Note: the PDK is modified. The flow below ran on IHP SG13G2 with a modified .lib file, in which the cells' delays, pin capacitances and power were randomly rescaled. The results are therefore not those of the original IHP SG13G2. The other PDK files (.lef, .gds, wire RC) are unchanged.

[src/rtl/instr_pkg.sv]
// rtl/instr_pkg.sv - mnemonic kind codes, opcode/funct constants and field packers for the instruction encoder
package instr_pkg;

  typedef enum logic [4:0] {
    K_ADDU  = 5'd0,  K_SUBU = 5'd1,  K_AND   = 5'd2,  K_OR  = 5'd3,
    K_SLTU  = 5'd4,  K_MULTU = 5'd5, K_MFHI  = 5'd6,  K_MFLO = 5'd7,
    K_LW    = 5'd8,  K_SW   = 5'd9,  K_BEQ   = 5'd10, K_BLTZ = 5'd11,
    K_ADDIU = 5'd12, K_J    = 5'd13, K_JAL   = 5'd14, K_LUI = 5'd15,
    K_ORI   = 5'd16
  } kind_e;

  typedef enum logic [1:0] {S_IDLE, S_ENCODE, S_WRITE} state_e;

  localparam logic [5:0] OP_RTYPE  = 6'b000000;
  localparam logic [5:0] OP_REGIMM = 6'b000001;
  localparam logic [5:0] OP_J      = 6'b000010;
  localparam logic [5:0] OP_JAL    = 6'b000011;
  localparam logic [5:0] OP_BEQ    = 6'b000100;
  localparam logic [5:0] OP_ADDIU  = 6'b001001;
  localparam logic [5:0] OP_ORI    = 6'b001101;
  localparam logic [5:0] OP_LUI    = 6'b001111;
  localparam logic [5:0] OP_LW     = 6'b100011;
  localparam logic [5:0] OP_SW     = 6'b101011;

  localparam logic [5:0] FN_MFHI  = 6'b010000;
  localparam logic [5:0] FN_MFLO  = 6'b010010;
  localparam logic [5:0] FN_MULTU = 6'b011001;
  localparam logic [5:0] FN_ADDU  = 6'b100001;
  localparam logic [5:0] FN_SUBU  = 6'b100011;
  localparam logic [5:0] FN_AND   = 6'b100100;
  localparam logic [5:0] FN_OR    = 6'b100101;
  localparam logic [5:0] FN_SLTU  = 6'b101011;

  function automatic logic [31:0] r_word(input logic [4:0] rs, input logic [4:0] rt,
                                         input logic [4:0] rd, input logic [5:0] fn);
    return {OP_RTYPE, rs, rt, rd, 5'd0, fn};
  endfunction

  function automatic logic [31:0] i_word(input logic [5:0] op, input logic [4:0] rs,
                                         input logic [4:0] rt, input logic [15:0] imm);
    return {op, rs, rt, imm};
  endfunction

endpackage

[src/rtl/instr_encoder_if.sv]
// rtl/instr_encoder_if.sv - encode-request handshake bundle
interface instr_encoder_if;
  logic        req_valid;
  logic        req_ready;
  logic [4:0]  req_kind;
  logic [4:0]  rs;
  logic [4:0]  rt;
  logic [4:0]  rd;
  logic [25:0] imm;

  modport master (output req_valid, req_kind, rs, rt, rd, imm, input req_ready);
  modport slave  (input req_valid, req_kind, rs, rt, rd, imm, output req_ready);
endinterface

[src/rtl/instr_pack.sv]
// rtl/instr_pack.sv - combinational kind+fields to 32-bit word packer with illegal-kind flag
module instr_pack
  import instr_pkg::*;
(
  input  logic [4:0]  kind,
  input  logic [4:0]  rs,
  input  logic [4:0]  rt,
  input  logic [4:0]  rd,
  input  logic [25:0] imm,
  output logic [31:0] word,
  output logic        illegal
);

  // Fields a mnemonic does not use are passed as literal zeros, never from the inputs.
  always_comb begin
    word    = '0;
    illegal = 1'b0;
    case (kind)
      K_ADDU:  word = r_word(rs, rt, rd, FN_ADDU);
      K_SUBU:  word = r_word(rs, rt, rd, FN_SUBU);
      K_AND:   word = r_word(rs, rt, rd, FN_AND);
      K_OR:    word = r_word(rs, rt, rd, FN_OR);
      K_SLTU:  word = r_word(rs, rt, rd, FN_SLTU);
      K_MULTU: word = r_word(rs, rt, 5'd0, FN_MULTU);
      K_MFHI:  word = r_word(5'd0, 5'd0, rd, FN_MFHI);
      K_MFLO:  word = r_word(5'd0, 5'd0, rd, FN_MFLO);
      K_LW:    word = i_word(OP_LW, rs, rt, imm[15:0]);
      K_SW:    word = i_word(OP_SW, rs, rt, imm[15:0]);
      K_BEQ:   word = i_word(OP_BEQ, rs, rt, imm[15:0]);
      K_BLTZ:  word = i_word(OP_REGIMM, rs, 5'd0, imm[15:0]);
      K_ADDIU: word = i_word(OP_ADDIU, rs, rt, imm[15:0]);
      K_J:     word = {OP_J, imm};
      K_JAL:   word = {OP_JAL, imm};
      K_LUI:   word = i_word(OP_LUI, 5'd0, rt, imm[15:0]);
      K_ORI:   word = i_word(OP_ORI, rs, rt, imm[15:0]);
      default: illegal = 1'b1;
    endcase
  end

endmodule

[src/rtl/instr_encoder.sv]
// rtl/instr_encoder.sv - encodes requests into MIPS words and writes them to sequential instruction-memory addresses
module instr_encoder
  import instr_pkg::*;
#(
  parameter int AW = 8
) (
  input  logic            clk,
  input  logic            reset,
  instr_encoder_if.slave  req,
  input  logic            base_load,
  input  logic [AW-1:0]   base_addr,
  output logic            imem_we,
  output logic [AW-1:0]   imem_addr,
  output logic [31:0]     imem_wdata,
  output logic [AW:0]     wr_count,
  output logic            full,
  output logic            err
);

  localparam logic [AW:0] CAPACITY = {1'b1, {AW{1'b0}}};

  state_e      state;
  logic        armed;
  logic [4:0]  kind_q, rs_q, rt_q, rd_q;
  logic [25:0] imm_q;
  logic [31:0] word;
  logic        illegal;
  logic        take;

  // armed keeps ready low throughout reset and lets it rise on the first edge after release.
  assign req.req_ready = armed && (state == S_IDLE) && !full && !base_load;
  assign take          = req.req_valid && req.req_ready;

  instr_pack u_pack (
    .kind    (kind_q),
    .rs      (rs_q),
    .rt      (rt_q),
    .rd      (rd_q),
    .imm     (imm_q),
    .word    (word),
    .illegal (illegal)
  );

  always_ff @(posedge clk or negedge reset) begin
    if (!reset) begin
      state      <= S_IDLE;
      armed      <= 1'b0;
      kind_q     <= '0;
      rs_q       <= '0;
      rt_q       <= '0;
      rd_q       <= '0;
      imm_q      <= '0;
      imem_we    <= 1'b0;
      imem_addr  <= '0;
      imem_wdata <= '0;
      wr_count   <= '0;
      full       <= 1'b0;
      err        <= 1'b0;
    end else begin
      armed   <= 1'b1;
      imem_we <= 1'b0;
      case (state)
        S_IDLE: begin
          if (base_load) begin
            imem_addr <= base_addr;
            wr_count  <= '0;
            full      <= 1'b0;
            err       <= 1'b0;
          end else if (take) begin
            kind_q <= req.req_kind;
            rs_q   <= req.rs;
            rt_q   <= req.rt;
            rd_q   <= req.rd;
            imm_q  <= req.imm;
            state  <= S_ENCODE;
          end
        end
        S_ENCODE: begin
          if (illegal) begin
            err   <= 1'b1;
            state <= S_IDLE;
          end else begin
            imem_wdata <= word;
            imem_we    <= 1'b1;
            state      <= S_WRITE;
          end
        end
        S_WRITE: begin
          imem_addr <= imem_addr + 1'b1;
          wr_count  <= wr_count + 1'b1;
          full      <= (wr_count + 1'b1) == CAPACITY;
          state     <= S_IDLE;
        end
        default: state <= S_IDLE;
      endcase
    end
  end

endmodule

[src/flat_wrapper.sv]
// flat-port wrapper written by rule: the top's interface ports become plain ports
module instr_encoder_flat import instr_pkg::*;
#(
  parameter int AW = 8
)
  (clk, reset, base_load, base_addr, imem_we, imem_addr, imem_wdata, wr_count, full, err, req_req_valid, req_req_kind, req_rs, req_rt, req_rd, req_imm, req_req_ready);
  instr_encoder_if req_i ();
  input  logic clk;
  input  logic reset;
  input  logic base_load;
  input  logic [AW-1:0] base_addr;
  output logic imem_we;
  output logic [AW-1:0] imem_addr;
  output logic [31:0] imem_wdata;
  output logic [AW:0] wr_count;
  output logic full;
  output logic err;
  input wire logic [$bits(req_i.req_valid)-1:0] req_req_valid;
  input wire logic [$bits(req_i.req_kind)-1:0] req_req_kind;
  input wire logic [$bits(req_i.rs)-1:0] req_rs;
  input wire logic [$bits(req_i.rt)-1:0] req_rt;
  input wire logic [$bits(req_i.rd)-1:0] req_rd;
  input wire logic [$bits(req_i.imm)-1:0] req_imm;
  output wire logic [$bits(req_i.req_ready)-1:0] req_req_ready;
  assign req_i.req_valid = req_req_valid;
  assign req_i.req_kind = req_req_kind;
  assign req_i.rs = req_rs;
  assign req_i.rt = req_rt;
  assign req_i.rd = req_rd;
  assign req_i.imm = req_imm;
  assign req_req_ready = req_i.req_ready;
  instr_encoder #(.AW(AW)) u_core (.clk(clk), .reset(reset), .req(req_i), .base_load(base_load), .base_addr(base_addr), .imem_we(imem_we), .imem_addr(imem_addr), .imem_wdata(imem_wdata), .wr_count(wr_count), .full(full), .err(err));
endmodule
[config.mk]
export PLATFORM = ihp-sg13g2
export DESIGN_NAME = instr_encoder_flat
export DESIGN_NICKNAME = d
export VERILOG_FILES = /design/src/rtl/instr_pkg.sv /design/src/rtl/instr_encoder_if.sv /design/src/rtl/instr_pack.sv /design/src/rtl/instr_encoder.sv /design/src/flat_wrapper.sv
export SDC_FILE = /design/constraint.sdc
export NUM_CORES = 1
export LEC_CHECK = 0
export BUFFER_PORTS_ARGS = -buffer_cell sg13g2_buf_2
export CAP_MARGIN = 15
export CELL_PAD_IN_SITES_DETAIL_PLACEMENT = 1
export CELL_PAD_IN_SITES_GLOBAL_PLACEMENT = 2
export CORE_MARGIN = 25
export CORE_UTILIZATION = 37
export CTS_CLUSTER_SIZE = 7
export DETAILED_ROUTE_END_ITERATION = 7
export LIB_FILES = /design/modified/sg13g2_stdcell_typ_1p20V_25C.lib
export PLACE_DENSITY_LB_ADDON = 0.1
export SYNTH_ARGS = -nofsm -noshare
export SYNTH_HDL_FRONTEND = slang
export SYNTH_SLANG_ARGS = --single-unit
[constraint.sdc]
create_clock -name clk -period 1.8 [get_ports clk]
set_clock_uncertainty 0.2 [all_clocks]
set_input_delay 0.09 -clock clk [delete_from_list [all_inputs] [get_ports clk]]
set_output_delay 0.09 -clock clk [all_outputs]
set_load 0.005 [all_outputs]
[ihp-sg13g2_excerpts/config.mk]
# Some lines of ihp-sg13g2/config.mk
# The design's config.mk overrides what is set with ?=.
export DONT_USE_CELLS += \
sg13g2_lgcp_1 \
sg13g2_sighold \
sg13g2_slgcp_1 \
sg13g2_dfrbp_2
export IO_PLACER_V ?= Metal2
export IO_PLACER_H ?= Metal3
export CORE_MARGIN ?= 17.5
export PLACE_DENSITY ?= 0.65
export MIN_ROUTING_LAYER    ?= Metal2
export MAX_ROUTING_LAYER    ?= Metal5
[ihp-sg13g2_excerpts/tech.lef]
# Some lines of ihp-sg13g2/lef/sg13g2_tech.lef
LAYER Metal2
  TYPE ROUTING ;
  DIRECTION VERTICAL ;
  PITCH 0.48 ;
  WIDTH 0.20 ;
END Metal2
LAYER Metal3
  TYPE ROUTING ;
  DIRECTION HORIZONTAL ;
  PITCH 0.42 ;
  WIDTH 0.20 ;
END Metal3
LAYER Metal4
  TYPE ROUTING ;
  DIRECTION VERTICAL ;
  PITCH 0.48 ;
  WIDTH 0.20 ;
END Metal4
LAYER Metal5
  TYPE ROUTING ;
  DIRECTION HORIZONTAL ;
  PITCH 0.42 ;
  WIDTH 0.20 ;
END Metal5
# Some lines of ihp-sg13g2/lef/sg13g2_stdcell.lef
SITE CoreSite
  CLASS CORE ;
  SIZE 0.48 BY 3.78 ;
END CoreSite
[ihp-sg13g2_excerpts/setRC.tcl]
# Some lines of ihp-sg13g2/setRC.tcl
# kohm/um and pF/um, for estimates until the routed wires are extracted.
set_layer_rc -layer Metal2 -resistance 2.53519E-03 -capacitance 1.69121E-04
set_layer_rc -layer Metal3 -resistance 1.54329E-03 -capacitance 1.82832E-04
set_layer_rc -layer Metal4 -resistance 6.31424E-04 -capacitance 1.66454E-04
set_layer_rc -layer Metal5 -resistance 6.84051E-04 -capacitance 8.57431E-05
set_wire_rc -signal -resistance 2.07259E-03 -capacitance 1.73072E-04
set_wire_rc -clock -resistance 2.48603E-03 -capacitance 1.44812E-04
[ihp-sg13g2_excerpts/modified/cells.lib]
/* modified .lib (not the original values) */
/* An excerpt, not the whole library; the values are the modified ones that the flow read. Cells:
   for some kinds of gate, the type with the most instances after synthesis of run 1. Some cells of
   the worst setup path after layout of run 1 are included. Delay tables are given for some arcs of
   that path, cut to the rows and columns near its slews and loads. Where several tables fit an
   arc's edges, the slowest sets its delay; tables that set no delay on this path are left out.
   Further tables are examples, with their first few index points only. Everything else is left out.
   */
/* /design/modified/sg13g2_stdcell_typ_1p20V_25C.lib (modified) */
library (sg13g2_stdcell_typ_1p20V_25C) {
  delay_model : table_lookup;
  capacitive_load_unit (1,pf);
  leakage_power_unit : "1pW";
  time_unit : "1ns";
  voltage_unit : "1V";
  nom_voltage : 1.2;
  power_lut_template (POWER_7x7ds1) {
    variable_1 : input_transition_time;
    variable_2 : total_output_net_capacitance;
  }
  lu_table_template (TIMING_DELAY_7x7ds1) {
    variable_1 : input_net_transition;
    variable_2 : total_output_net_capacitance;
  }
  power_lut_template (passive_POWER_7x1ds1) {
    variable_1 : input_transition_time;
  }
  cell (sg13g2_a22oi_1) {
    area : 10.8486;
    cell_leakage_power : 127.756;
    pin (Y) {
      direction : "output";
      function : "!((A1*A2)+(B1*B2))";
      timing () {
        related_pin : "A1";
        timing_sense : negative_unate;
        timing_type : combinational;
        cell_rise (TIMING_DELAY_7x7ds1) {
          index_1 ("0.0186, 0.0966, 0.174");
          index_2 ("0.001, 0.0234, 0.039");
          values ( \
            "0.0486678, 0.166995, 0.248167", \
            "0.0738252, 0.19697, 0.278478", \
            "0.0887855, 0.221921, 0.304158" \
          );
        }
      }
    }
    pin (A1) {
      direction : "input";
      capacitance : 0.00288636;
    }
    pin (A2) {
      direction : "input";
      capacitance : 0.00287899;
    }
    pin (B1) {
      direction : "input";
      capacitance : 0.00282522;
    }
    pin (B2) {
      direction : "input";
      capacitance : 0.00280431;
    }
  }
  cell (sg13g2_and2_1) {
    area : 9.072;
    cell_leakage_power : 224.304;
    pin (X) {
      direction : "output";
      function : "(A*B)";
    }
    pin (A) {
      direction : "input";
      capacitance : 0.00287309;
    }
    pin (B) {
      direction : "input";
      capacitance : 0.00286582;
    }
  }
  cell (sg13g2_and4_1) {
    area : 14.5152;
    pin (X) {
      direction : "output";
      function : "(A*B*C*D)";
      timing () {
        related_pin : "D";
        timing_sense : positive_unate;
        timing_type : combinational;
        cell_rise (TIMING_DELAY_7x7ds1) {
          index_1 ("0.0186, 0.0966");
          index_2 ("0.001, 0.0234, 0.039");
          values ( \
            "0.132686, 0.211389, 0.25464", \
            "0.159238, 0.238306, 0.281436" \
          );
        }
      }
    }
    pin (A) {
      direction : "input";
      capacitance : 0.00267784;
    }
    pin (B) {
      direction : "input";
      capacitance : 0.00282024;
    }
    pin (C) {
      direction : "input";
      capacitance : 0.00281504;
    }
    pin (D) {
      direction : "input";
      capacitance : 0.00282404;
    }
  }
  cell (sg13g2_buf_1) {
    area : 7.2576;
    cell_leakage_power : 135.69;
    pin (X) {
      direction : "output";
      function : "A";
    }
    pin (A) {
      direction : "input";
      capacitance : 0.00305558;
    }
  }
  cell (sg13g2_dfrbpq_1) {
    area : 48.9888;
    cell_leakage_power : 418.623;
    pin (Q) {
      direction : "output";
      function : "IQ";
      timing () {
        related_pin : "CLK";
        timing_sense : non_unate;
        timing_type : rising_edge;
        cell_fall (TIMING_DELAY_7x7ds1) {
          index_1 ("0.0186, 0.0966");
          index_2 ("0.0234, 0.039");
          values ( \
            "0.271853, 0.31685", \
            "0.320909, 0.366084" \
          );
        }
      }
    }
    pin (CLK) {
      direction : "input";
      capacitance : 0.00271429;
      internal_power () {
        rise_power (passive_POWER_7x1ds1) {
          index_1 ("0.0186, 0.0966, 0.174");
          values ( \
            "0.0171225, 0.0165238, 0.0165647" \
          );
        }
      }
    }
    pin (D) {
      direction : "input";
      capacitance : 0.00139123;
    }
    pin (RESET_B) {
      direction : "input";
      capacitance : 0.00498493;
    }
    ff (IQ,IQN) {
      clear : "RESET_B'";
      clocked_on : "CLK";
      next_state : "D";
    }
  }
  cell (sg13g2_dlygate4sd3_1) {
    area : 16.3296;
    pin (X) {
      direction : "output";
      function : "A";
      timing () {
        related_pin : "A";
        timing_sense : positive_unate;
        timing_type : combinational;
        cell_fall (TIMING_DELAY_7x7ds1) {
          index_1 ("0.0186, 0.0966, 0.174");
          index_2 ("0.001, 0.0234");
          values ( \
            "0.405591, 0.493869", \
            "0.454345, 0.542595", \
            "0.495186, 0.583508" \
          );
        }
      }
    }
    pin (A) {
      direction : "input";
      capacitance : 0.00202736;
    }
  }
  cell (sg13g2_inv_1) {
    area : 5.4432;
    cell_leakage_power : 75.6038;
    pin (Y) {
      direction : "output";
      function : "!(A)";
      timing () {
        related_pin : "A";
        timing_sense : negative_unate;
        timing_type : combinational;
        cell_rise (TIMING_DELAY_7x7ds1) {
          index_1 ("0.0186, 0.0966, 0.174");
          index_2 ("0.001, 0.0234, 0.039");
          values ( \
            "0.0191252, 0.0789541, 0.119167", \
            "0.0370451, 0.118462, 0.160278", \
            "0.0459971, 0.149758, 0.19645" \
          );
        }
      }
    }
    pin (A) {
      direction : "input";
      capacitance : 0.00283878;
    }
  }
  cell (sg13g2_mux2_1) {
    area : 18.144;
    cell_leakage_power : 273.436;
    pin (X) {
      direction : "output";
      function : "(!S*A0)+(S*A1)";
      timing () {
        related_pin : "S";
        timing_sense : positive_unate;
        timing_type : combinational;
        when : "(!A0 * A1)";
        cell_fall (TIMING_DELAY_7x7ds1) {
          index_1 ("0.0186, 0.0966");
          index_2 ("0.001, 0.0234");
          values ( \
            "0.1407, 0.226334", \
            "0.180336, 0.266266" \
          );
        }
      }
      internal_power () {
        related_pin : "S";
        rise_power (POWER_7x7ds1) {
          index_1 ("0.0186, 0.0966");
          index_2 ("0.001, 0.0234, 0.039");
          values ( \
            "0.00971214, 0.0101194, 0.0101488", \
            "0.00961441, 0.010001, 0.0100635" \
          );
        }
      }
    }
    pin (A0) {
      direction : "input";
      capacitance : 0.00272494;
    }
    pin (A1) {
      direction : "input";
      capacitance : 0.00282692;
    }
    pin (S) {
      direction : "input";
      capacitance : 0.0049493;
    }
  }
  cell (sg13g2_nand2_1) {
    area : 7.2576;
    cell_leakage_power : 141.367;
    pin (Y) {
      direction : "output";
      function : "!(A*B)";
    }
    pin (A) {
      direction : "input";
      capacitance : 0.00314566;
    }
    pin (B) {
      direction : "input";
      capacitance : 0.00324615;
    }
  }
  cell (sg13g2_nand2_2) {
    area : 10.8864;
    pin (Y) {
      direction : "output";
      function : "!(A*B)";
      timing () {
        related_pin : "A";
        timing_sense : negative_unate;
        timing_type : combinational;
        cell_fall (TIMING_DELAY_7x7ds1) {
          index_1 ("0.0186, 0.0966");
          index_2 ("0.001, 0.0468, 0.078");
          values ( \
            "0.0241503, 0.111784, 0.169637", \
            "0.0423379, 0.1478, 0.206356" \
          );
        }
      }
    }
    pin (A) {
      direction : "input";
      capacitance : 0.00609487;
    }
    pin (B) {
      direction : "input";
      capacitance : 0.00622731;
    }
  }
  cell (sg13g2_nor2_1) {
    area : 7.2576;
    cell_leakage_power : 133.507;
    pin (Y) {
      direction : "output";
      function : "!(A+B)";
    }
    pin (A) {
      direction : "input";
      capacitance : 0.00334475;
    }
    pin (B) {
      direction : "input";
      capacitance : 0.00321097;
    }
  }
  cell (sg13g2_nor2_2) {
    area : 10.8864;
    pin (Y) {
      direction : "output";
      function : "!(A+B)";
      timing () {
        related_pin : "A";
        timing_sense : negative_unate;
        timing_type : combinational;
        cell_rise (TIMING_DELAY_7x7ds1) {
          index_1 ("0.0186, 0.0966, 0.174");
          index_2 ("0.001, 0.0234");
          values ( \
            "0.0311217, 0.0839004", \
            "0.0495552, 0.108149", \
            "0.0589264, 0.126977" \
          );
        }
      }
    }
    pin (A) {
      direction : "input";
      capacitance : 0.00638365;
    }
    pin (B) {
      direction : "input";
      capacitance : 0.00616475;
    }
  }
  cell (sg13g2_o21ai_1) {
    area : 9.072;
    cell_leakage_power : 110.177;
    pin (Y) {
      direction : "output";
      function : "!((A1+A2)*B1)";
      timing () {
        related_pin : "A1";
        timing_sense : negative_unate;
        timing_type : combinational;
        cell_rise (TIMING_DELAY_7x7ds1) {
          index_1 ("0.0186, 0.0966, 0.174");
          index_2 ("0.001, 0.0234");
          values ( \
            "0.0487943, 0.163248", \
            "0.0696043, 0.186903", \
            "0.0831353, 0.207148" \
          );
        }
      }
      internal_power () {
        related_pin : "B1";
        rise_power (POWER_7x7ds1) {
          index_1 ("0.0186, 0.0966");
          index_2 ("0.001, 0.0234");
          values ( \
            "0.00258921, 0.00337439", \
            "0.00235473, 0.00301353" \
          );
        }
      }
    }
    pin (A1) {
      direction : "input";
      capacitance : 0.00316926;
    }
    pin (A2) {
      direction : "input";
      capacitance : 0.00314016;
    }
    pin (B1) {
      direction : "input";
      capacitance : 0.00301705;
    }
  }
  cell (sg13g2_or3_1) {
    area : 12.7008;
    cell_leakage_power : 123.142;
    pin (X) {
      direction : "output";
      function : "(A+B+C)";
      timing () {
        related_pin : "A";
        timing_sense : positive_unate;
        timing_type : combinational;
        cell_rise (TIMING_DELAY_7x7ds1) {
          index_1 ("0.0186, 0.0966");
          index_2 ("0.001, 0.0234");
          values ( \
            "0.0832778, 0.170534", \
            "0.13602, 0.223785" \
          );
        }
      }
    }
    pin (A) {
      direction : "input";
      capacitance : 0.00246452;
    }
    pin (B) {
      direction : "input";
      capacitance : 0.00240125;
    }
    pin (C) {
      direction : "input";
      capacitance : 0.00228293;
    }
  }
  cell (sg13g2_tiehi) {
    area : 7.2576;
    cell_leakage_power : 55.1628;
    pin (L_HI) {
      direction : "output";
      function : "1";
    }
  }
  cell (sg13g2_xnor2_1) {
    area : 14.5152;
    cell_leakage_power : 344.738;
    pin (Y) {
      direction : "output";
      function : "!(A^B)";
      timing () {
        related_pin : "A";
        timing_sense : non_unate;
        timing_type : combinational;
        cell_rise (TIMING_DELAY_7x7ds1) {
          index_1 ("0.0186, 0.0966");
          index_2 ("0.001, 0.0234");
          values ( \
            "0.0543961, 0.186415", \
            "0.0819378, 0.218583" \
          );
        }
      }
    }
    pin (A) {
      direction : "input";
      capacitance : 0.00640884;
    }
    pin (B) {
      direction : "input";
      capacitance : 0.00580067;
    }
  }
}
The following results are with the modified .lib, not the original.
## The excerpt's cells in the synthesized netlist of run 1

Instances and area:

| cell type | number | total area (sq um) |
|---|---|---|
| dfrbpq_1 | 100 | 4898.9 |
| mux2_1 | 64 | 1161.2 |
| o21ai_1 | 44 | 399.2 |
| inv_1 | 37 | 201.4 |
| nand2_1 | 29 | 210.5 |
| nor2_1 | 23 | 166.9 |
| a22oi_1 | 20 | 217.0 |
| buf_1 | 14 | 101.6 |
| or3_1 | 8 | 101.6 |
| and2_1 | 7 | 63.5 |
| and4_1 | 3 | 43.5 |
| xnor2_1 | 2 | 29.0 |
| nand2_2 | 1 | 10.9 |
| nor2_2 | 1 | 10.9 |
| tiehi | 1 | 7.3 |
| types not in the excerpt (21) | 106 | 1239.2 |
| all cells | 460 | 8862.6 |

## Worst setup path after layout of run 1, arc by arc

With extracted wires. A load is pins plus wire; the timer also models wire resistance, so a delay can differ from the table's value at that load.

- Kind: reg-to-reg
- Launch clock arrival: 0.3979 ns

Arc by arc:

| cell type | timing arc | edges | wire delay to the input (ns) | slew at the input (ns) | load (pF) | cell delay (ns) | output arrival (ns) |
|---|---|---|---|---|---|---|---|
| dfrbpq_1 | CLK->Q | rise->fall | 0.0000 | 0.0373 | 0.0313 | 0.3062 | 0.7041 |
| nor2_2 | A->Y | fall->rise | 0.0006 | 0.1318 | 0.0164 | 0.0969 | 0.8015 |
| and4_1 | D->X | rise->rise | 0.0002 | 0.0728 | 0.0162 | 0.2044 | 1.0060 |
| nand2_2 | A->Y | rise->fall | 0.0003 | 0.0837 | 0.0294 | 0.1025 | 1.1088 |
| mux2_1 | S->X | fall->fall | 0.0007 | 0.0916 | 0.0035 | 0.1875 | 1.2970 |
| dlygate4sd3_1 | A->X | fall->fall | 0.0000 | 0.0477 | 0.0040 | 0.4356 | 1.7327 |

- Arrival time: 1.7327 ns
- Data required time: 1.8453 ns
- Setup slack: 0.1126 ns

The following results are with the modified .lib, not the original.
==> impl_metrics.yaml, run 1 <==
run_status:
  outcome: "complete, but fails checks"
  violations_in_the_final_reports: "max-fanout violations"
critical_path:
  critPathRequiredTime_ns: 1.85
  startpoint_kind_of_the_worst_setup_timing_path: "flop"
  timing.reg2reg.setup_slack_ns: 0.11
  reg2regPathDepth: 5
  arrival_time_at_the_worst_endpoint_ns: 1.73
  timing.critical_path.fanout_max: 6
  crit-reg2reg-capture: "u_core.imm_q[22]"
  worst_setup_path_end_kind: "flop"
  reg2reg_from: "u_core.state[0]"
  criticalPathCategory: "flop to flop"
flow_run:
  drv_cap: 0
global_routing:
  grt_overflow: 0
  grt_first_pass_wirelength_mm: 31.4
  metal2_usage_pct: 16.4
  via_count_of_the_first_global_routing_pass: 4432
  top_usage_layer: "Metal2"
  globalRouteTotalUtil_pct: 6.67
  initial_antenna_violation_count: 0
  grt_metal4_use_pct: 0
  grt.metal3_usage_pct: 10.9
  grt_max_degree: 17
synth:
  yosysSeqAreaShare_pct: 55.3
  yosys_register_bits: 100
  synthesis.area_per_instance_sq_um: 19.3
  yosysWarningCount: 1
  synth_ff_type: "sg13g2_dfrbpq_1"
  post-synth-top-area-cell: "sg13g2_dfrbpq_1"
  synth_common_cells: "sg13g2_dfrbpq_1 (100), sg13g2_mux2_1 (64), sg13g2_o21ai_1 (44), sg13g2_inv_1 (37), sg13g2_nand2_1 (29)"
  yosysUniqueCellTypes: 36
  synth_cells: 460
  synth_largest_type_area_fraction_pct: 55.3
  synth.most_common_cell: "sg13g2_dfrbpq_1"
  yosys-top-cells-area: "sg13g2_dfrbpq_1 (55%), sg13g2_mux2_1 (13%), sg13g2_o21ai_1 (4.5%)"
  synth_area_sq_mm: 0.00886
  synth.net_count: 518
timing:
  fin_tns_setup_ns: 0
  tightestPinTransition_ns: 0.323
  top_achievable_clock_speed_ghz: 0.593
  drv_fanout: 1
  max_slew_margin_pct: 87.1
  slew_violations: 0
  grt_setup_unrepaired: "false"
  final-hold-violation-count: 0
  period_share_pct: 93.7
  setup-violations-final: 0
  finalWorstSetupSlack_ns: 0.113
  period_minus_slack_ns: 1.69
final_layout:
  total_nets_final: 744
  non_filler_instances: 696
  antenna_cells: 0
  sequential_cell_area_sq_mm: 0.00490
  post_route_cells_drive_above_1_share_pct: 20.4
  syn_to_final_growth_pct: 32.9
  fillers: 1511
  multi_input_area_sq_mm: 0.00328
clocking:
  clkTransAtPathRegs_ns: 0.04
  clockBufferDepth: 2
  buffer_cell_driving_the_clock_tree_root: "sg13g2_buf_8"
  insertion_delay_ns: 0.40
  tritoncts_clock_tree: "built"
  clock_tree.htree_level_count: 4
  number_of_buffers_added_by_the_clock_tree_synthesis_step: 17
  post_cts_resize_count: 0
  cts_num_sinks: 100
floorplan:
  die_w_um: 205
  start_util_pct: 38.0
  coreArea_sq_mm: 0.0233
  well_tap_count: 0
  core.rowCount: 40
  area_of_the_die_sq_mm: 0.0419
  num_io_pins: 111
  die_height_um: 205
power_and_ir_drop:
  power_density_mw_per_mm2: 820
  power.leakage_nw: 742
  vdd.ir_drop.worst_uv: 7490
route:
  drt-total-wl_mm: 20.5
  via_per_inst: 5.69
  antenna_left: 0
  dr_total_vias: 3960
  post-route-drc-count: 0
  detail_route.iter0.violations: 243
  post_drt_wl_per_cell_um: 29.5
  drt-pass1-iter-count: 4
min_path:
  worstHoldEndpoint: "u_core.imem_wdata[13]"
  min-delay-path-class: "flop to flop"
  timing.hold.worst.start: "u_core.imem_wdata[13]"
  worst_hold_path.num_cells: 2
placed_design:
  dpl_hpwl_mm: 16.0
  place.port_buffers: 109
  gp_congestion: 0.542
  dp_slack_ns: 0.164
  numPlacedInstances: 603
==> cell type report <==
cell class / instances / share of cell area [%]
clock buffers: 17 / 6.36
clock inverters: 12 / 0.555
inverters: 39 / 1.86
multi-input cells: 287 / 27.9
flip-flops and latches: 100 / 41.6
tie cells: 2 / 0.123
repair buffers: 239 / 21.6
==> per-layer routing <==
metal | vias to the layer above | wire (um)
Metal1 | 2126 | -
Metal2 | 1813 | 11100
Metal3 | 21 | 9390
Metal4 | 0 | 75
Metal5 | - | 0
==> how the worst max path moves through the flow <==
stage | to | startpoint | cells past startpoint
2_1_floorplan | u_core.imm_q[2] | u_core.state[0] | 7
3_3_place_gp | u_core.imem_wdata[12] | u_core.kind_q[2] | 6
3_5_place_dp | u_core.imem_wdata[7] | u_core.kind_q[3] | 7
4_1_cts | u_core.imm_q[22] | u_core.state[0] | 5
5_1_grt | u_core.imem_wdata[7] | u_core.kind_q[2] | 7
6_report | u_core.imm_q[22] | u_core.state[0] | 5
==> logic make-up (layout without fill, tap and decap cells) <==
family	Yosys count	count (layout)	share of synthesized area, %
AOI/OAI and AO/OA	87	87	9.78
xor gates and xnor gates	2	2	0.328
buffers and inverters	71	307	7.53
DFF	100	100	55.3
muxes	64	64	13.1
other	2	2	0.164
and+or+nand+nor	134	134	13.8
==> layout by cell type, fill, tap and decap left out <==
| master | n |
|---|---|
| sg13g2_nand4_1 | 7 |
| sg13g2_a22oi_1 | 20 |
| sg13g2_nor4_2 | 1 |
| sg13g2_tiehi | 1 |
| sg13g2_nand3_1 | 12 |
| sg13g2_tielo | 1 |
| sg13g2_buf_8 | 2 |
| sg13g2_nor2b_1 | 12 |
| sg13g2_and2_1 | 7 |
| sg13g2_dlygate4sd3_1 | 62 |
| sg13g2_inv_1 | 49 |
| sg13g2_or3_1 | 8 |
| sg13g2_nor2_1 | 23 |
| sg13g2_and3_1 | 1 |
| sg13g2_a221oi_1 | 1 |
| sg13g2_a21oi_1 | 12 |
| sg13g2_xnor2_1 | 2 |
| sg13g2_nand3b_1 | 3 |
| sg13g2_nand2_1 | 29 |
| sg13g2_o21ai_1 | 44 |
| sg13g2_nand2b_1 | 10 |
| sg13g2_nor3_1 | 10 |
| sg13g2_nor4_1 | 2 |
| sg13g2_mux2_1 | 64 |
| sg13g2_dfrbpq_1 | 100 |
| sg13g2_nor2_2 | 1 |
| sg13g2_buf_1 | 57 |
| sg13g2_buf_4 | 3 |
| sg13g2_inv_4 | 1 |
| sg13g2_or4_1 | 2 |
| sg13g2_buf_16 | 16 |
| sg13g2_or2_1 | 2 |
| sg13g2_buf_2 | 116 |
| sg13g2_a21o_1 | 10 |
| sg13g2_nand2_2 | 1 |
| sg13g2_inv_2 | 1 |
| sg13g2_and4_1 | 3 |
==> per-stage QoR <==
step / total power (W) / hold WS (ns) / area (sq um) / utilization [%]
2_1_floorplan: 0.00673 / 0.0161 / 8860 / -
3_3_place_gp: 0.00730 / 0.111 / 9930 / 42.6
3_5_place_dp: 0.00732 / 0.119 / 9930 / 42.6
4_1_cts: 0.00975 / 0.116 / 11800 / 50.5
5_1_grt: 0.00999 / 0.126 / 11800 / 50.5
6_report: 0.00966 / 0.142 / 11800 / 50.5
==> worst max-delay path: stages, from the launching register on <==
cell,delay [ns]
sg13g2_dfrbpq_1,0.31
sg13g2_nor2_2,0.10
sg13g2_and4_1,0.20
sg13g2_nand2_2,0.10
sg13g2_mux2_1,0.19
sg13g2_dlygate4sd3_1,0.44
==> report_power, final <==
part           switching, W  internal, W
registers          0.000236      0.00576
logic              0.000563     0.000787
clock network      0.000750      0.00156
==> flip-flops by register name, indices dropped and copies added, names as in the netlist <==
signal / count
u_core.state: 2
u_core.kind_q: 5
u_core.full: 1
u_core.imm_q: 26
u_core.rd_q: 5
u_core.armed: 1
u_core.imem_wdata: 31
u_core.err: 1
u_core.imem_we: 1
u_core.rt_q: 5
u_core.imem_addr: 8
u_core.wr_count: 9
u_core.rs_q: 5
==> timing repair <==
| action | CTS | global route |
|---|---|---|
| setup buffers | 0 | 2 |
| endpoints found under the setup margin | 0 | 3 |
| hold buffers | 62 | 0 |
| hold endpoints to repair | 59 | 0 |
(Power assumes the default switching activity.)
==> run 2: changes to the inputs <==
--- a/config.mk
+++ b/config.mk
@@ -5,12 +5,13 @@
 export SDC_FILE = /design/constraint.sdc
 export NUM_CORES = 1
 export LEC_CHECK = 0
+export ABC_AREA = 1
 export BUFFER_PORTS_ARGS = -buffer_cell sg13g2_buf_2
 export CAP_MARGIN = 15
 export CELL_PAD_IN_SITES_DETAIL_PLACEMENT = 1
 export CELL_PAD_IN_SITES_GLOBAL_PLACEMENT = 2
 export CORE_MARGIN = 25
-export CORE_UTILIZATION = 37
+export CORE_UTILIZATION = 36
 export CTS_CLUSTER_SIZE = 7
 export DETAILED_ROUTE_END_ITERATION = 7
 export LIB_FILES = /design/modified/sg13g2_stdcell_typ_1p20V_25C.lib
The following results are with the modified .lib, not the original.
==> run 2 against run 1 <==
Net effect: the flow still finishes with violations (max-fanout violations); die area grew 0.74%; wire length shrank 4.3%; setup slack gained 0.013 ns; critical path type unchanged; largest power group unchanged; highest routed layer unchanged.
==> impl_metrics.yaml, run 2 <==
run_status:
  outcome: "complete, but fails checks"
  violations_in_the_final_reports: "max-fanout violations"
final_layout:
  sequential_cell_area_sq_mm: 0.00490
  non_filler_instances: 747
  mostFrequentLayoutCell: "sg13g2_buf_2"
  fillers: 1576
  layout.cells.most_common_list: "sg13g2_buf_2 (123), sg13g2_dfrbpq_1 (97), sg13g2_inv_1 (93)"
  largest_register_ff_count: 31
  total_nets_final: 795
  multi_input_area_sq_mm: 0.00288
  largest-register: "u_core.imem_wdata"
  syn_to_final_growth_pct: 31.9
  largest_registers: "u_core.imem_wdata: 31 flops, u_core.imm_q: 26 flops, u_core.wr_count: 9 flops"
  post_route_cells_drive_above_1_share_pct: 24.0
  antenna_cells: 0
timing:
  slew_violations: 0
  max_slew_margin_pct: 89.0
  tightestPinTransition_ns: 0.275
  period_minus_slack_ns: 1.67
  fin_tns_setup_ns: 0
  grt_setup_unrepaired: "false"
  final-hold-violation-count: 0
  setup-violations-final: 0
  period_share_pct: 93.0
  drv_fanout: 1
  top_achievable_clock_speed_ghz: 0.597
critical_path:
  critPathMaxStageDelay_ns: 0.31
  timing.critical_path.fanout_max: 7
  critPathRequiredTime_ns: 1.84
  criticalPathCategory: "flop to flop"
  cp_num_cells: 11
  worst-path-buf-inv: 3
  startpoint_kind_of_the_worst_setup_timing_path: "flop"
  worstPathCellList: "inv_1 > nor2_1 > nor2b_1 > nor3_1 > nand2_1 > nor3_2 > nor2b_2 > buf_4 > buf_1 > nand2_1 > o21ai_1"
  arrival_time_at_the_worst_endpoint_ns: 1.71
  worst_setup_path_end_kind: "flop"
  reg2regPathDepth: 11
  critPathSlowestCell: "sg13g2_dfrbpq_1"
  cp_common_cell: "sg13g2_nand2_1"
  critical-path-top-delay-family: "simple AND/OR/NAND/NOR gates"
placed_design:
  dpl_hpwl_mm: 15.7
  place.port_buffers: 109
  gp_congestion: 0.535
  numPlacedInstances: 661
clocking:
  clkTransAtPathRegs_ns: 0.04
  clockBufferDepth: 2
  cts_post_setup_buffers_inserted: 0
  number_of_buffers_added_by_the_clock_tree_synthesis_step: 17
  insertion_delay_ns: 0.40
  buffer_cell_driving_the_clock_tree_root: "sg13g2_buf_8"
  cts_num_sinks: 100
  clock_tree.htree_level_count: 4
  tritoncts_clock_tree: "built"
power_and_ir_drop:
  power_density_mw_per_mm2: 820
  vdd.ir_drop.worst_uv: 9430
  power.leakage_nw: 758
  totalPowerFinal_w: 0.00942
synth:
  synth_largest_type_area_fraction_pct: 56.3
  yosys_register_bits: 100
  synth.most_common_cell: "sg13g2_dfrbpq_1"
  yosys-top-cells-area: "sg13g2_dfrbpq_1 (56%), sg13g2_o21ai_1 (5.8%), sg13g2_nor2_1 (5.3%)"
  yosysSeqAreaShare_pct: 56.3
  synth_ff_type: "sg13g2_dfrbpq_1"
  yosysUniqueCellTypes: 28
  post-synth-top-area-cell: "sg13g2_dfrbpq_1"
  synth_cells: 516
  synthesis.area_per_instance_sq_um: 16.9
  synth_common_cells: "sg13g2_dfrbpq_1 (100), sg13g2_inv_1 (81), sg13g2_nor2_1 (63), sg13g2_nand2_1 (60), sg13g2_o21ai_1 (56)"
  synth.net_count: 574
  yosysWarningCount: 1
  synth_area_sq_mm: 0.00871
route:
  drt-pass1-iter-count: 4
  post-route-drc-count: 0
  drt-total-wl_mm: 19.6
  detail_route.iter0.violations: 160
  dr_total_vias: 4064
  via_per_inst: 5.44
  antenna_left: 0
  post_drt_wl_per_cell_um: 26.3
floorplan:
  die_w_um: 206
  core.rowCount: 40
  die_height_um: 206
  well_tap_count: 0
  start_util_pct: 37.2
  num_io_pins: 111
  coreArea_sq_mm: 0.0234
  area_of_the_die_sq_mm: 0.0422
flow_run:
  drv_cap: 0
global_routing:
  initial_antenna_violation_count: 0
  via_count_of_the_first_global_routing_pass: 4493
  metal2_usage_pct: 15.9
  globalRouteTotalUtil_pct: 6.35
  top_usage_layer: "Metal2"
  grt_metal4_use_pct: 0
  grt_max_degree: 17
  grt_first_pass_wirelength_mm: 30.2
  grt_overflow: 0
  grt.metal3_usage_pct: 10.1
min_path:
  min-delay-path-class: "input pin to flop"
  worst_hold_path.num_cells: 4
## run 2: cell families after synthesis
logic type      Yosys count  share of synthesized area [%]
buf+inv                 106                           10.5
other cells               2                          0.167
mux                      20                           4.17
flops                   100                           56.3
simple gates            169                           15.6
compound gates          119                           13.3
## run 2: area by class of cell
cell class / count / share of cell area, %
Tie cell: 2 / 0.126
Inverter: 86 / 4.18
Multi-Input combinational cell: 308 / 25.1
Sequential cell: 100 / 42.7
Clock inverter: 12 / 0.568
Clock buffer: 17 / 6.52
Timing Repair Buffer: 222 / 20.9
## run 2: final timing paths
path                                        from                     to  slack (ns)
max in group asynchronous                  reset     u_core.wr_count[0]        0.64
worst max register to register  u_core.kind_q[2]  u_core.imem_wdata[10]        0.13
worst max-delay path            u_core.kind_q[2]  u_core.imem_wdata[10]        0.13
min in group asynchronous                  reset       u_core.imm_q[13]        0.23
worst min register to register  u_core.imm_q[15]       u_core.imm_q[15]        0.14
worst min-delay path                   req_rs[0]         u_core.rs_q[0]         0.1
## run 2: through the flow
step                      worst slack (ns)  utilization, %  hold slack (ns)  instance area [sq um]
after CTS                           0.0802            49.0           0.0638                  11500
after global routing               0.00989            49.0           0.0675                  11500
final                                0.126            49.0           0.0980                  11500
after global placement               0.116            41.5           0.0736                   9730
after floorplan                      0.382               -         -0.00477                   8710
after detailed placement            0.0761            41.5           0.0729                   9730
## run 2: repair_timing
item / in CTS / in global routing
endpoints found under the setup margin: 0 / 13
hold buffers: 57 / 0
resized for setup: 0 / 6
hold endpoints to repair: 63 / 0
## run 2: power by group
part / internal (W) / switching [W]
clock: 0.00156 / 0.000747
combinational: 0.000668 / 0.000564
sequential: 0.00568 / 0.000203
total: 0.00791 / 0.00151
## run 2: routing by layer
metal | routed length, um | vias up
Metal2 | 10900 | 1855
Metal3 | 8640 | 25
Metal5 | 0 | -
Metal1 | - | 2184
Metal4 | 139 | 0
## run 2: worst reg2reg max path, stage by stage, from the launching register on
cell	delay, ns
sg13g2_dfrbpq_1	0.31
sg13g2_inv_1	0.07
sg13g2_nor2_1	0.13
sg13g2_nor2b_1	0.14
sg13g2_nor3_1	0.04
sg13g2_nand2_1	0.05
sg13g2_nor3_2	0.04
sg13g2_nor2b_2	0.09
sg13g2_buf_4	0.17
sg13g2_buf_1	0.18
sg13g2_nand2_1	0.07
sg13g2_o21ai_1	0.03
==> run 3: changes to the inputs <==
--- a/config.mk
+++ b/config.mk
@@ -15,7 +15,7 @@
 export CTS_CLUSTER_SIZE = 7
 export DETAILED_ROUTE_END_ITERATION = 7
 export LIB_FILES = /design/modified/sg13g2_stdcell_typ_1p20V_25C.lib
-export PLACE_DENSITY_LB_ADDON = 0.1
+export PLACE_DENSITY_LB_ADDON = 0.15
 export SYNTH_ARGS = -nofsm -noshare
 export SYNTH_HDL_FRONTEND = slang
 export SYNTH_SLANG_ARGS = --single-unit
The following results are with the modified .lib, not the original.
==> run 3 against run 2 <==
Net effect: the flow still finishes with violations (max-fanout violations); sequential share of layout area is 0.32 points lower; wire length is 3.4% higher; register-to-register slack hardly changed; critical path depth is 1 higher; largest power group unchanged; non-clock buffer count is 3 higher.
==> impl_metrics.yaml, run 3 (same netlist as run 2, synthesis figures left out) <==
route:
  post_drt_wl_per_cell_um: 27.1
  drt-pass1-iter-count: 4
  antenna_left: 0
  detail_route.iter0.violations: 133
  post-route-drc-count: 0
  drt-total-wl_mm: 20.3
  dr_total_vias: 4047
  via_per_inst: 5.40
run_status:
  outcome: "complete, but fails checks"
  violations_in_the_final_reports: "max-fanout violations"
final_layout:
  syn_to_final_growth_pct: 33.0
  largest_registers: "u_core.imem_wdata: 31 flops, u_core.imm_q: 26 flops, u_core.wr_count: 9 flops"
  layout.cells.most_common_list: "sg13g2_buf_2 (116), sg13g2_dfrbpq_1 (95), sg13g2_inv_1 (93)"
  post_route_cells_drive_above_1_share_pct: 24.1
  largest-register: "u_core.imem_wdata"
  final_design_area_no_fill_sq_mm: 0.0116
  mostFrequentLayoutCell: "sg13g2_buf_2"
  total_nets_final: 798
  fin_util_pct: 49.4
  largest_register_ff_count: 31
  antenna_cells: 0
critical_path:
  startpoint_kind_of_the_worst_setup_timing_path: "flop"
  critPathRequiredTime_ns: 1.84
  arrival_time_at_the_worst_endpoint_ns: 1.71
  criticalPathCategory: "flop to flop"
  timing.critical_path.fanout_max: 8
  worst_setup_path_end_kind: "flop"
min_path:
  min-delay-path-class: "input pin to flop"
timing:
  final-hold-violation-count: 0
  setup-violations-final: 0
  fin_tns_setup_ns: 0
  top_achievable_clock_speed_ghz: 0.600
  period_minus_slack_ns: 1.67
  tightestPinTransition_ns: 0.312
  drv_fanout: 1
  slew_violations: 0
  max_slew_margin_pct: 87.6
  period_share_pct: 92.6
global_routing:
  initial_antenna_violation_count: 0
  grt_overflow: 0
  globalRouteTotalUtil_pct: 6.54
  grt_max_degree: 17
  grt_first_pass_wirelength_mm: 31.2
  via_count_of_the_first_global_routing_pass: 4615
floorplan:
  coreArea_sq_mm: 0.0234
  core.rowCount: 40
  die_height_um: 206
  num_io_pins: 111
  well_tap_count: 0
  start_util_pct: 37.2
  area_of_the_die_sq_mm: 0.0422
  die_w_um: 206
placed_design:
  place.port_buffers: 109
  gp_congestion: 0.532
  dpl_cell_area_sq_mm: 0.00981
  dpl_hpwl_mm: 15.7
clocking:
  clock_tree.htree_level_count: 4
  tritoncts_clock_tree: "built"
  buffer_cell_driving_the_clock_tree_root: "sg13g2_buf_8"
  clkTransAtPathRegs_ns: 0.04
  number_of_buffers_added_by_the_clock_tree_synthesis_step: 17
  insertion_delay_ns: 0.40
  cts_num_sinks: 100
  clockBufferDepth: 2
power_and_ir_drop:
  comb_power_share_pct: 13.4
  vdd.ir_drop.worst_uv: 11800
  power.share.sequential_pct: 62.2
  power.internal_w: 0.00792
  power.leakage_nw: 755
  power.net_switching_w: 0.00153
  power_density_mw_per_mm2: 816
  clock_power_share_pct: 24.4
  sw_frac_of_total_pct: 16.2
flow_run:
  drv_cap: 0
[run 3: worst paths after layout]
| path | to | slack, ns | from | depth (start not counted) |
|---|---|---|---|---|
| min reg2reg | u_core.rs_q[2] | 0.15 | u_core.rs_q[2] | 2 |
| min in group asynchronous | u_core.imem_wdata[26] | 0.27 | reset | 2 |
| max reg2reg | u_core.imem_wdata[14] | 0.13 | u_core.kind_q[0] | 12 |
| min | u_core.imm_q[0] | 0.09 | req_imm[0] | 4 |
| max | u_core.imem_wdata[14] | 0.13 | u_core.kind_q[0] | 12 |
| max in group asynchronous | u_core.imem_addr[5] | 0.45 | reset | 6 |
[run 3: critical path, cell delays in order, from the launching register on]
cell	delay [ns]
sg13g2_dfrbpq_2	0.28
sg13g2_inv_2	0.05
sg13g2_nor2_1	0.11
sg13g2_nand2_2	0.08
sg13g2_nor2b_1	0.08
sg13g2_nor3_1	0.05
sg13g2_nand2_1	0.05
sg13g2_nor3_2	0.04
sg13g2_nor2b_2	0.16
sg13g2_buf_8	0.16
sg13g2_buf_2	0.14
sg13g2_nand2_1	0.07
sg13g2_o21ai_1	0.03
[run 3: layout make-up]
class,instances,area [sq um]
repair buffers,225,2490
tie cells,2,14.5
multi-input cells,308,2880
inverters,86,481
fillers,1573,11900
clock inverters,12,65.3
flip-flops and latches,100,4910
clock buffers,17,749
[run 3: stage by stage]
| stage | hold WS [ns] | worst slack (ns) | power [W] | cells |
|---|---|---|---|---|
| after floorplan | -0.00477 | 0.382 | 0.00655 | 516 |
| after global placement | 0.0723 | 0.152 | 0.00710 | 661 |
| after detailed placement | 0.0746 | 0.0411 | 0.00713 | 662 |
| after CTS | 0.0656 | 0.0353 | 0.00954 | 748 |
| after global routing | 0.0553 | -0.00636 | 0.00978 | 750 |
| final | 0.0946 | 0.133 | 0.00945 | 750 |
[run 3: power by group through the flow]
stage | clock network [W] | registers [W] | logic, W
final | 0.00231 | 0.00588 | 0.00127
after global placement | 0 | 0.00592 | 0.00118
after detailed placement | 0 | 0.00593 | 0.00120
after global routing | 0.00244 | 0.00593 | 0.00141
after floorplan | 0 | 0.00588 | 0.000669
after CTS | 0.00236 | 0.00588 | 0.00130
[run 3: what timing repair did]
| item | CTS | global route |
|---|---|---|
| hold buffers | 57 | 0 |
| endpoints found under the hold margin | 61 | 0 |
| endpoints found under the setup margin | 0 | 23 |
| setup buffers | 0 | 2 |
| gates resized for setup | 0 | 7 |
[run 3: per-layer routing]
layer,GRT usage (%),routed length (um),vias to the layer above
Metal1,-,-,2183
Metal2,15.8,11000,1846
Metal3,10.9,9230,18
Metal4,0,39,0
Metal5,0,0,-
